$ cat src/rtl/ps2_scancode_rx_pkg.sv
// Shared constants and types for the PS/2 scan-code receiver.
// Prefix bytes, common make codes, receiver FSM encoding and frame length.
package ps2_pkg;

    localparam logic [7:0] PS2_BREAK  = 8'hF0;
    localparam logic [7:0] PS2_EXT    = 8'hE0;

    localparam logic [7:0] KEY_CAPS   = 8'h58;
    localparam logic [7:0] KEY_LSHIFT = 8'h12;
    localparam logic [7:0] KEY_RSHIFT = 8'h59;
    localparam logic [7:0] KEY_ENTER  = 8'h5A;
    localparam logic [7:0] KEY_BKSP   = 8'h66;

    localparam int FRAME_BITS = 11;
    localparam int KEY_W      = 10;

    typedef enum logic [1:0] {
        IDLE  = 2'd0,
        SHIFT = 2'd1,
        CHECK = 2'd2
    } rx_state_t;

endpackage

$ cat src/rtl/ps2_scancode_rx_if.sv
// PS/2 pins plus decoded key/event outputs; master drives the pins, slave is the receiver.
interface ps2_scancode_rx_if;
    import ps2_pkg::*;

    logic             ps2_clk;
    logic             ps2_data;
    logic             done_key;
    logic [KEY_W-1:0] key_data;
    logic             frame_err;

    modport master (output ps2_clk, ps2_data, input  done_key, key_data, frame_err);
    modport slave  (input  ps2_clk, ps2_data, output done_key, key_data, frame_err);

endinterface

$ cat src/rtl/ps2_scancode_rx_line_filter.sv
// Synchronises both PS/2 pins, debounces the clock and emits a one-cycle fall strobe.
// data_s is delayed one cycle so it lines up with the strobe.
module ps2_line_filter #(
    parameter int FILTER_LEN = 4
) (
    input  logic clk,
    input  logic rst,
    input  logic ps2Clk,
    input  logic ps2Data,
    output logic fall,
    output logic data_s
);
    localparam int CNT_W = $clog2(FILTER_LEN + 1);

    logic [1:0]       clkSync;
    logic [1:0]       dataSync;
    logic             clkFilt;
    logic [CNT_W-1:0] runCnt;

    always_ff @(posedge clk) begin
        if (rst) begin
            clkSync  <= 2'b11;
            dataSync <= 2'b11;
            clkFilt  <= 1'b1;
            runCnt   <= '0;
            fall     <= 1'b0;
            data_s   <= 1'b1;
        end else begin
            clkSync  <= {clkSync[0], ps2Clk};
            dataSync <= {dataSync[0], ps2Data};
            data_s   <= dataSync[1];
            fall     <= 1'b0;
            // Count a run of samples disagreeing with the filtered level; any agreement restarts it.
            if (clkSync[1] != clkFilt) begin
                if (runCnt == CNT_W'(FILTER_LEN - 1)) begin
                    clkFilt <= clkSync[1];
                    runCnt  <= '0;
                    fall    <= clkFilt;
                end else begin
                    runCnt <= runCnt + 1'b1;
                end
            end else begin
                runCnt <= '0;
            end
        end
    end

endmodule

$ cat src/rtl/ps2_scancode_rx.sv
// PS/2 keyboard receiver: frames bytes, folds F0/E0 prefixes into {ext,brk,code}.
// done_key / frame_err strobe two cycles after the stop-bit fall; mid-frame silence aborts.
module ps2_scancode_rx
    import ps2_pkg::*;
#(
    parameter int FILTER_LEN     = 4,
    parameter int TIMEOUT_CYCLES = 50000
) (
    input  logic               clk,
    input  logic               rst,
    ps2_scancode_rx_if.slave   bus
);
    localparam int          TO_W     = $clog2(TIMEOUT_CYCLES + 1);
    localparam logic [1:0]  ST_IDLE  = IDLE;
    localparam logic [1:0]  ST_SHIFT = SHIFT;
    localparam logic [1:0]  ST_CHECK = CHECK;

    logic             fall;
    logic             dataS;
    logic [1:0]       state;
    logic [3:0]       bitCnt;
    logic [9:0]       shiftReg;
    logic [TO_W-1:0]  toCnt;
    logic             ext;
    logic             brk;
    logic             doneKey;
    logic             frameErr;
    logic [KEY_W-1:0] keyData;
    logic [7:0]       code;
    logic             frameOk;

    ps2_line_filter #(.FILTER_LEN(FILTER_LEN)) u_filter (
        .clk     (clk),
        .rst     (rst),
        .ps2Clk  (bus.ps2_clk),
        .ps2Data (bus.ps2_data),
        .fall    (fall),
        .data_s  (dataS)
    );

    // shiftReg after ten shifts: [9]=stop, [8]=parity, [7:0]=data
    assign code    = shiftReg[7:0];
    assign frameOk = (^shiftReg[8:0]) & shiftReg[9];

    always_ff @(posedge clk) begin
        if (rst) begin
            state    <= ST_IDLE;
            bitCnt   <= '0;
            shiftReg <= '0;
            toCnt    <= '0;
            ext      <= 1'b0;
            brk      <= 1'b0;
            doneKey  <= 1'b0;
            frameErr <= 1'b0;
            keyData  <= '0;
        end else begin
            doneKey  <= 1'b0;
            frameErr <= 1'b0;
            if (fall || state != ST_SHIFT) toCnt <= '0;
            else                           toCnt <= toCnt + 1'b1;

            case (state)
                ST_IDLE: begin
                    if (fall && !dataS) begin
                        state  <= ST_SHIFT;
                        bitCnt <= 4'd1;
                    end
                end
                ST_SHIFT: begin
                    if (fall) begin
                        shiftReg <= {dataS, shiftReg[9:1]};
                        bitCnt   <= bitCnt + 1'b1;
                        if (bitCnt == 4'd10) state <= ST_CHECK;
                    end else if (toCnt == TO_W'(TIMEOUT_CYCLES - 2)) begin
                        // Counter reaches TIMEOUT_CYCLES-1 on this edge; strobe lands exactly TIMEOUT_CYCLES after the fall.
                        state    <= ST_IDLE;
                        frameErr <= 1'b1;
                        ext      <= 1'b0;
                        brk      <= 1'b0;
                    end
                end
                ST_CHECK: begin
                    state <= ST_IDLE;
                    if (!frameOk) begin
                        frameErr <= 1'b1;
                        ext      <= 1'b0;
                        brk      <= 1'b0;
                    end else if (code == PS2_BREAK) begin
                        brk <= 1'b1;
                    end else if (code == PS2_EXT) begin
                        ext <= 1'b1;
                    end else begin
                        keyData <= {ext, brk, code};
                        doneKey <= 1'b1;
                        ext     <= 1'b0;
                        brk     <= 1'b0;
                    end
                end
                default: state <= ST_IDLE;
            endcase
        end
    end

    assign bus.done_key  = doneKey;
    assign bus.frame_err = frameErr;
    assign bus.key_data  = keyData;

endmodule

$ cat src/flat_wrapper.sv
// flat-port wrapper written by rule: the top's interface ports become plain ports
module ps2_scancode_rx_flat import ps2_pkg::*;
#(
    parameter int FILTER_LEN     = 4,
    parameter int TIMEOUT_CYCLES = 50000
)
  (clk, rst, bus_ps2_clk, bus_ps2_data, bus_done_key, bus_key_data, bus_frame_err);
  ps2_scancode_rx_if bus_i ();
  input  logic clk;
  input  logic rst;
  input wire logic [$bits(bus_i.ps2_clk)-1:0] bus_ps2_clk;
  input wire logic [$bits(bus_i.ps2_data)-1:0] bus_ps2_data;
  output wire logic [$bits(bus_i.done_key)-1:0] bus_done_key;
  output wire logic [$bits(bus_i.key_data)-1:0] bus_key_data;
  output wire logic [$bits(bus_i.frame_err)-1:0] bus_frame_err;
  assign bus_i.ps2_clk = bus_ps2_clk;
  assign bus_i.ps2_data = bus_ps2_data;
  assign bus_done_key = bus_i.done_key;
  assign bus_key_data = bus_i.key_data;
  assign bus_frame_err = bus_i.frame_err;
  ps2_scancode_rx #(.FILTER_LEN(FILTER_LEN), .TIMEOUT_CYCLES(TIMEOUT_CYCLES)) u_core (.clk(clk), .rst(rst), .bus(bus_i));
endmodule
$ cat config.mk
export PLATFORM = ihp-sg13g2
export DESIGN_NAME = ps2_scancode_rx_flat
export DESIGN_NICKNAME = d
export VERILOG_FILES = /design/src/rtl/ps2_scancode_rx_pkg.sv /design/src/rtl/ps2_scancode_rx_if.sv /design/src/rtl/ps2_scancode_rx_line_filter.sv /design/src/rtl/ps2_scancode_rx.sv /design/src/flat_wrapper.sv
export SDC_FILE = /design/constraint.sdc
export NUM_CORES = 1
export LEC_CHECK = 0
export ABC_AREA = 1
export ABC_CLOCK_PERIOD_IN_PS = 2990
export BUFFER_PORTS_ARGS = -buffer_cell sg13g2_buf_4
export CORE_ASPECT_RATIO = 1.25
export CORE_MARGIN = 30
export CORE_UTILIZATION = 50
export CTS_BUF_LIST = sg13g2_buf_4 sg13g2_buf_8
export CTS_CLUSTER_SIZE = 6
export DETAILED_ROUTE_END_ITERATION = 12
export GPL_ROUTABILITY_DRIVEN = 1
export HOLD_SLACK_MARGIN = 0.08
export PLACE_DENSITY = 0.67
export SYNTH_ARGS = -nofsm -noshare
export SYNTH_HDL_FRONTEND = slang
export SYNTH_SLANG_ARGS = --single-unit
$ cat constraint.sdc
create_clock -name clk -period 2.99 [get_ports clk]
set_input_delay 0.897 -clock clk [delete_from_list [all_inputs] [get_ports clk]]
set_output_delay 0.897 -clock clk [all_outputs]
set_load 0.01 [all_outputs]
==> results of run 1 <==
sequential cells by signal (all words and copies together), names as in the netlist, 2 cells and up:
signal	cells
u_core.shiftReg	10
u_core.u_filter.clkSync	2
u_core.state	2
u_core.toCnt	16
u_core.bus.key_data	10
u_core.u_filter.runCnt	3
u_core.bitCnt	4
u_core.u_filter.dataSync	2
worst max-delay path: stages (launching register included):
cell and delay [ns]:
dfrbpq_1 0.23, xnor2_1 0.12, xnor2_1 0.13, xnor2_1 0.14, xnor2_1 0.12, nand2_1 0.08, nor2_1 0.14, buf_1 0.16
buf_1 0.18, buf_1 0.18, nand3_1 0.10, nand2_1 0.05, nor2_1 0.03
final timing paths:
check | end | slack, ns | depth (start not counted)
setup / recovery | u_core.bus.key_data[2] | 1.23 | 12
hold / removal | u_core.u_filter.clkSync[1] | 0.27 | 1
hold reg to reg | u_core.u_filter.clkSync[1] | 0.27 | 1
setup reg to reg | u_core.bus.key_data[2] | 1.23 | 12
placed cells by master (no fill, tap or decap):
| cell type | instances |
|---|---|
| buf_1 | 13 |
| nand3_1 | 16 |
| nor3_1 | 18 |
| nor2_2 | 1 |
| and2_1 | 2 |
| nand2b_1 | 7 |
| nand2_1 | 32 |
| nand2_2 | 3 |
| nor4_1 | 5 |
| buf_4 | 24 |
| and3_1 | 1 |
| xor2_1 | 1 |
| nand4_1 | 3 |
| dfrbpq_1 | 56 |
| nor3_2 | 3 |
| inv_1 | 39 |
| o21ai_1 | 15 |
| a21oi_1 | 20 |
| nor2b_2 | 1 |
| xnor2_1 | 8 |
| nor2_1 | 53 |
| a221oi_1 | 1 |
| tiehi | 56 |
| nor2b_1 | 5 |
layout make-up:
| type | instances | area [sq um] |
|---|---|---|
| Clock buffer | 9 | 131 |
| Fill cell | 521 | 3670 |
| Inverter | 39 | 212 |
| Multi-Input combinational cell | 195 | 1720 |
| Sequential cell | 56 | 2740 |
| Tie cell | 56 | 406 |
| Timing Repair Buffer | 28 | 312 |
power by group through the flow:
stage	registers, W	logic, W	clock network, W
6_report	0.00100	0.0000206	0.000257
5_1_grt	0.00100	0.0000238	0.000295
4_1_cts	0.00100	0.0000196	0.000270
3_5_place_dp	0.00102	0.0000195	0
3_3_place_gp	0.00102	0.0000194	0
2_1_floorplan	0.00102	0.0000144	0
cells by family after synthesis:
group | after synthesis
buffers and inverters | 48
XOR/XNOR | 9
flip-flops | 56
AND/OR/NAND/NOR | 150
other | 1
AO/OA/AOI/OAI | 36
stage by stage:
stage | power (W) | util | hold WS [ns] | cells
after floorplan | 0.00103 | - | 0.244 | 355
after global placement | 0.00104 | 0.587 | 0.255 | 374
after detailed placement | 0.00104 | 0.587 | 0.255 | 374
after CTS | 0.00129 | 0.601 | 0.269 | 383
after global routing | 0.00132 | 0.601 | 0.283 | 383
final | 0.00128 | 0.601 | 0.268 | 383
synthesized netlist by cell type:
cell type / number / area share
nor2b_1: 5 / 0.0095
nor3_1: 18 / 0.034
and3_1: 1 / 0.0027
nand2_1: 32 / 0.049
buf_1: 7 / 0.011
and2_1: 2 / 0.0038
xor2_1: 1 / 0.0031
buf_2: 2 / 0.0038
xnor2_1: 8 / 0.024
a221oi_1: 1 / 0.0031
nand4_1: 3 / 0.0069
tiehi: 1 / 0.0015
nor3_2: 3 / 0.010
a21oi_1: 20 / 0.038
nand2_2: 3 / 0.0069
nor2_1: 53 / 0.081
nor2_2: 1 / 0.0023
nand2b_1: 7 / 0.013
inv_1: 39 / 0.045
dfrbpq_1: 56 / 0.58
o21ai_1: 15 / 0.029
nor4_1: 5 / 0.011
nand3_1: 16 / 0.031
nor2b_2: 1 / 0.0027
per-layer routing:
metal	vias up	wire [microns]
Metal4	0	100
Metal5	-	0
Metal2	801	4120
Metal1	1118	-
Metal3	32	2380
==> metrics.txt, run 1 <==
leak pwr=245 nW; tap cells=0; largest net degree at the start of global routing=9; post-synthesis mux area share=0; cts-stage hold buffer count=0; final wirelength=6.61 mm; Initial DRT Pass Iterations=4; gp weighted congestion=0.475; Clock Latency Late Sink=0.23 ns; WP data required=3.11 ns; Seq pwr share=0.784; vias in the first global route=1,894; total negative setup slack=0 ns; I/O Buffers=15; Vias=just under 2k; proportion of layout cells with a drive suffix above 1=0.0836; Die W=147 microns; Setup Viol. Count Final=0; yosys warns=1; switching part of the total power=0.126; DRC=0; io pins=16; final instance area=0.00552 sq mm; Crit Path Category=reg2reg; post-synthesis simple-gate area fraction=0.265; RR Startpoint=u_core.shiftReg[0]; core area=0.00920 sq mm; TritonCTS buffer count=9; initial antenna violation count=0; worst endpoint data arrival time=about 1.9 ns; P_int=0.00112 W; Via density=5.09; Die Y=169 microns; Rel. slew slack=0.858; Slew @ Worst Pin=0.356 ns; row count=28; first-pass GRT wire length=11.0 mm; Clock Skew=roughly 0.0042 ns; HP Class=reg2reg; Metal2 Use GR=0.111; Post-CTS Resized=0; Routed wire per std cell=17.2 microns; Final Hold Fails=0; DP Area=0.00539 sq mm; Yosys reg bits=56; CTS tree=done; max-fanout violation count=0; final worst-path cycle share=0.589; Metal4 Resource Use GR=0; Gate Count Post-Synth=300; Post-Syn Area=0.00475 sq mm; Total Routing Usage GR=0.0382; CTS Buffer Depth=2; startpoint class of the critical path=register; min cycle time layout=1.76 ns; htree depth=3; pwr/cell area=232 mW/mm^2; Overflow after GRT=0; Max Fclk=568 MHz; Mapped Avg Cell Area=15.8 sq um; main combinational cell family by area after synthesis=simple AND/OR/NAND/NOR gates; Net Sw Power=about 0.00016 W; Synth cell types=24; Clock Sinks=56; Crit. End Element=register; grt Metal3 use=0.0493; Layout area overhead=16.3%; die area=0.0249 sq mm; CTS clk-pin slew, worst paths=0.05 ns; nets=a little under 400; clock share of power=0.200; Post-CTS Setup Bufs=0; Initial DRC Count=93; status=complete, no violations; # diodes=0; Logic pwr share=0.016; max-slew violations=0; Routed Antenna Nets=0; xor/xnor share of the synthesized area=0.0275; gr busiest metal=Metal2; compound-gate portion of the synthesized area=0.0699; unrepaired setup endpoints after global routing=false; Hold Crit Start=u_core.u_filter.clkSync[0]; final worst slack=about 1.2 ns; DP Wirelength=roughly 5.3 mm; Max Cap Viol=0; crit-path max FO=8; Place WS=1.15 ns; cell chosen for the clock root=buf_4; sequential share of the synthesized area=0.577; CP startpoint=u_core.shiftReg[0]; Max VDD drop=1.67 mV; initial core utilization=0.517
Note: power is estimated with default switching activity, not from simulation.
==> run 2: changes to the inputs <==
- ABC_AREA: 1 -> 0
- ABC_CLOCK_PERIOD_IN_PS: 2990 -> 1790
- clock period: 2.99 -> 1.79 ns (I/O delays scaled with it)
==> run 2 against run 1 <==
Area after synthesis up 0.42%. Sequential power up 68%. Worst hold slack gained 0.012 ns. Critical path type unchanged. Sequential share of layout area barely moved. Via count fell by 11%. Fmax rose by 22%. Clock skew hardly changed. Register-to-register slack got worse by 0.88 ns. Sequential cell count is the same. Count of clock-buffer cells in the layout unchanged. Critical path depth down 5.
==> metrics.txt, run 2 <==
status=complete, no violations; row count=28; die area=0.0249 sq mm; Clock Sinks=56; crit-path most repeated cell=xnor2_1; leak pwr=approximately 250 nW; most common flop cell mapped by yosys=dfrbpq_1; I/O Buffers=15; cells along the critical path=xnor2_1 > xnor2_1 > xnor2_1 > mux2_2 > buf_1 > mux2_1 > nor2b_1; Layout area overhead=15.7%; final core occ=0.600; io pins=16; HP Class=reg2reg; tap cells=0; Final Hold Fails=0; Largest Register=u_core.toCnt; Post-CTS Resized=0; final wirelength=6.49 mm; Post-CTS Setup Bufs=0; top post-synthesis cells by area=dfrbpq_1, nand2_1, xnor2_1; pwr/cell area=388 mW/mm^2; Synth cell types=28; max-slew violations=0; total negative setup slack=0 ns; Rel. slew slack=0.881; unrepaired setup endpoints after global routing=false; vias in the first global route=1,748; cell chosen for the clock root=buf_4; wl on Metal2=4.10 mm; Routed wire per std cell=18.9 microns; Gate Count Post-Synth=262; highest layer used for signal routing=Metal4; Clock Latency Late Sink=around 0.24 ns; CP startpoint=u_core.shiftReg[7]; Crit path largest cell delay=~0.27 ns; worst endpoint data arrival time=1.56 ns; CP max-delay cell=mux2_2; DRC=0; CTS Buffer Depth=2; Clock Skew=0.00425 ns; Post-Syn Area=about 0.0048 sq mm; Metal4 Wirelength=6 microns; first-pass GRT wire length=10.7 mm; startpoint class of the critical path=register; largest net degree at the start of global routing=9; max-fanout violation count=0; Hold Crit Start=u_core.u_filter.runCnt[2]; Die Y=~170 microns; sequential share of the synthesized area=0.575; leading area contributor after synthesis=dfrbpq_1; DP Wirelength=~5.0 mm; CTS tree=done; most frequent cell after synthesis=dfrbpq_1; core area=0.00920 sq mm; Yosys reg bits=56; nets=349; Via density=just over 5; TritonCTS buffer count=9; Initial DRT Pass Iterations=4; Mapped Avg Cell Area=18.2 sq um; Max Cap Viol=0; Crit Path Category=reg2reg; final worst-path cycle share=0.807; post-synth top area share=0.575; Routed Antenna Nets=0; RR Startpoint=u_core.shiftReg[7]; most frequent cells in the layout=dfrbpq_1, tiehi, nand2_1; synth cell count leaders=dfrbpq_1, nand2_1, nor2_1; max FFs per register=16; initial core utilization=0.519; r2r setup slk=0.35 ns; gp weighted congestion=0.476; Initial DRC Count=100; yosys warns=1; Overflow after GRT=0; initial antenna violation count=0; Crit. End Element=register; # diodes=0; Max Fclk=693 MHz; Setup Viol. Count Final=0; min cycle time layout=1.44 ns; crit-path max FO=7; Max VDD drop=around 2.8 mV; Vias=1,743; cts-stage hold buffer count=0; Die W=147 microns; Total Routing Usage GR=0.0383; Metal3 wirelength from detailed routing=2.38 mm; proportion of layout cells with a drive suffix above 1=0.0816; htree depth=3; CTS clk-pin slew, worst paths=0.05 ns; WP data required=1.90 ns; Slew @ Worst Pin=0.299 ns
==> run 2: cell count changes after synthesis, sizes merged, moves of 8 or more <==
| cell | delta |
|---|---|
| nand3 | -9 |
| nor2b | +11 |
| mux2 | +10 |
| nor3 | -13 |
| xnor2 | +9 |
| inv | -33 |
| xor2 | +8 |
| o21ai | -12 |
| or2 | +8 |
| nor2 | -24 |
==> run 2: path summary, 6_finish.rpt <==
check,endpoint,cells after the start
min,u_core.u_filter.fall,1
max reg2reg,u_core.bus.key_data[6],7
max,u_core.bus.key_data[6],7
min reg2reg,u_core.u_filter.fall,1
==> run 2: worst max-delay path, delay by kind of cell, from the launching register on <==
kind	cells	cell delay, ns
xor gates and xnor gates	3	0.41
and+or+nand+nor	1	0.09
muxes	2	0.43
buffers and inverters	1	0.16
DFF	1	0.24
==> run 2: cells by family (layout without fill, tap and decap cells) <==
logic type / count (synthesis) / in the layout / synth area share
flip-flops: 56 / 56 / 0.575
AO/OA/AOI/OAI: 26 / 26 / 0.0532
buffers and inverters: 14 / 40 / 0.0224
AND/OR/NAND/NOR: 129 / 129 / 0.230
other: 1 / 56 / 0.00152
XOR/XNOR: 26 / 26 / 0.0791
multiplexers: 10 / 10 / 0.0384
==> run 2: cell type report <==
cell class / instances / area, sq um
inverter: 6 / 32.7
tie: 56 / 406
multi-input combinational: 191 / 1910
sequential: 56 / 2740
clock buffer: 9 / 131
timing repair buffer: 25 / 292
fill: 497 / 3680
==> run 2: per-layer routing <==
layer,GRT usage,up-vias
Metal2,0.112,719
Metal4,0,0
Metal1,-,1020
Metal3,0.0485,4
Metal5,0,-
==> run 2: power breakdown <==
part / internal (W) / switching, W
logic: 0.00000899 / 0.0000236
clock network: 0.000185 / 0.000245
registers: 0.00168 / 0.00000140
==> run 2: per-stage QoR <==
stage	instances	setup WS [ns]	power, W	hold slack [ns]	cell area [sq um]
after floorplan	317	0.558	0.00172	0.252	5170
after global placement	334	0.395	0.00173	0.263	5390
after detailed placement	334	0.351	0.00173	0.266	5390
after CTS	343	0.333	0.00216	0.280	5520
after global routing	343	0.253	0.00220	0.292	5520
final	343	0.346	0.00214	0.280	5520
==> run 3: changes to the inputs <==
- ABC_CLOCK_PERIOD_IN_PS: 1790 -> 1500
- clock period: 1.79 -> 1.5 ns (I/O delays scaled with it)
==> run 3 against run 2 <==
Highest routed layer unchanged. Clock skew increased by 0.0015 ns. Wire length increased by 3.9%. Power increased by 20%. Register-to-register slack got worse by 0.22 ns. Critical path type unchanged. Largest power group unchanged. Sequential share of layout area decreased by 0.44 points. Critical path depth unchanged. Count of clock-buffer cells in the layout unchanged.
==> metrics.txt, run 3 (synthesized netlist as in run 2, its figures left out) <==
min cycle time layout=1.37 ns; final worst-path cycle share=0.913; Crit. End Element=register; Max VDD drop=approximately 4.9 mV; reg2reg path depth=7; CTS clk-pin slew, worst paths=0.05 ns; r2r setup slk=0.13 ns; Max Cap Viol=0; total negative setup slack=0 ns; Vias=1,828; Metal4 Resource Use GR=0; Rel. slew slack=0.884; DP Area=0.00543 sq mm; status=complete, no violations; leak pwr=246 nW; initial antenna violation count=0; Layout area overhead=16.7%; vias in the first global route=1,881; first-pass GRT wire length=11.1 mm; gr busiest metal=Metal2; Metal2 Use GR=0.109; worst r2r dst=u_core.bus.key_data[7]; tap cells=0; final wirelength=6.74 mm; Initial DRT Pass Iterations=4; Setup Viol. Count Final=0; die area=0.0249 sq mm; gp weighted congestion=0.474; cell chosen for the clock root=buf_4; RR Startpoint=u_core.shiftReg[5]; WHS Path Cells=1; Largest Register=u_core.toCnt; row count=28; Final Hold Slack=0.275 ns; htree depth=3; Routed wire per std cell=19.3 microns; proportion of layout cells with a drive suffix above 1=0.0771; HP Class=reg2reg; grt Metal3 use=0.0558; Final Hold Fails=0; Clock Skew=0.00575 ns; final instance area=roughly 0.0056 sq mm; CTS tree=done; max FFs per register=16; Total Routing Usage GR=0.0396; nets=approximately 360; Slew @ Worst Pin=0.290 ns; initial core utilization=0.519; Via density=between 5 and 6; Overflow after GRT=0; largest net degree at the start of global routing=9; max-slew violations=0; core area=0.00920 sq mm; startpoint class of the critical path=register; Fillers=492; Routed Antenna Nets=0; DP Wirelength=5.21 mm; WP data required=1.62 ns; Hold Crit Start=u_core.u_filter.runCnt[2]; CTS Buffer Depth=2; # diodes=0; Die W=between 100 and 150 microns; Crit Path Category=reg2reg; I/O Buffers=15; Max Fclk=730 MHz; TritonCTS buffer count=9; DRC=0; unrepaired setup endpoints after global routing=false; crit-path max FO=6; pwr/cell area=461 mW/mm^2; Clock Sinks=56; worst endpoint data arrival time=1.49 ns; Initial DRC Count=87; io pins=16; max-fanout violation count=0; Clock Latency Late Sink=~0.24 ns; Die Y=169 microns; hold endpoint=u_core.u_filter.fall; most frequent cells in the layout=dfrbpq_1, tiehi, nand2_1
run 3: cell count changes in the layout (fill, tap and decap cells not counted), sizes merged:
| cell | change |
|---|---|
| buf | +7 |
run 3: worst max-delay path by stage:
stage / cells past startpoint / slack [ns] / end / start
2_1_floorplan: 6 / 0.27 / u_core.toCnt[15] / u_core.toCnt[0]
3_3_place_gp: 7 / 0.14 / u_core.bus.key_data[0] / u_core.shiftReg[5]
3_5_place_dp: 7 / 0.11 / u_core.bus.key_data[0] / u_core.shiftReg[5]
4_1_cts: 7 / 0.09 / u_core.bus.key_data[0] / u_core.shiftReg[5]
5_1_grt: 7 / 0.05 / u_core.bus.key_data[7] / u_core.shiftReg[5]
6_report: 7 / 0.13 / u_core.bus.key_data[7] / u_core.shiftReg[5]
run 3: area by class of cell:
cell class              count  area, sq um  area share
tie cells                  56          406      0.0730
multi-input cells         191         1910       0.344
repair buffers             32          341      0.0613
clock buffers               9          131      0.0235
flip-flops and latches     56         2740       0.493
inverters                   6         32.7     0.00587
run 3: repair_timing:
action | CTS | global route
hold buffers | 0 | 0
endpoints found under the setup margin | 0 | 3
setup buffers | 0 | 1
gates resized for setup | 0 | 0
run 3: power breakdown:
part | internal [W] | switching [W]
Sequential | 0.00200 | 0.00000187
Combinational | 0.0000108 | 0.0000285
Clock | 0.000221 | 0.000302
Total | 0.00223 | 0.000332
run 3: through the flow:
step,total power (W),cells,util,setup slack [ns]
3_3_place_gp,0.00207,340,0.591,0.143
2_1_floorplan,0.00206,317,-,0.268
4_1_cts,0.00258,349,0.605,0.0891
3_5_place_dp,0.00207,340,0.591,0.107
6_report,0.00256,350,0.606,0.131
5_1_grt,0.00263,350,0.606,0.0545
run 3: layer usage:
| metal | vias up | routed length (microns) | share of wire |
|---|---|---|---|
| Metal5 | - | 0 | 0 |
| Metal4 | 0 | 86 | 0.013 |
| Metal3 | 22 | 2740 | 0.41 |
| Metal1 | 1034 | - | - |
| Metal2 | 772 | 3920 | 0.58 |
run 3: worst max-delay path, stage by stage, from the launching register on:
cell	delay [ns]
dfrbpq_1	0.23
xnor2_1	0.12
xnor2_1	0.11
xnor2_1	0.16
mux2_2	0.22
buf_1	0.15
mux2_1	0.17
nor2b_1	0.09
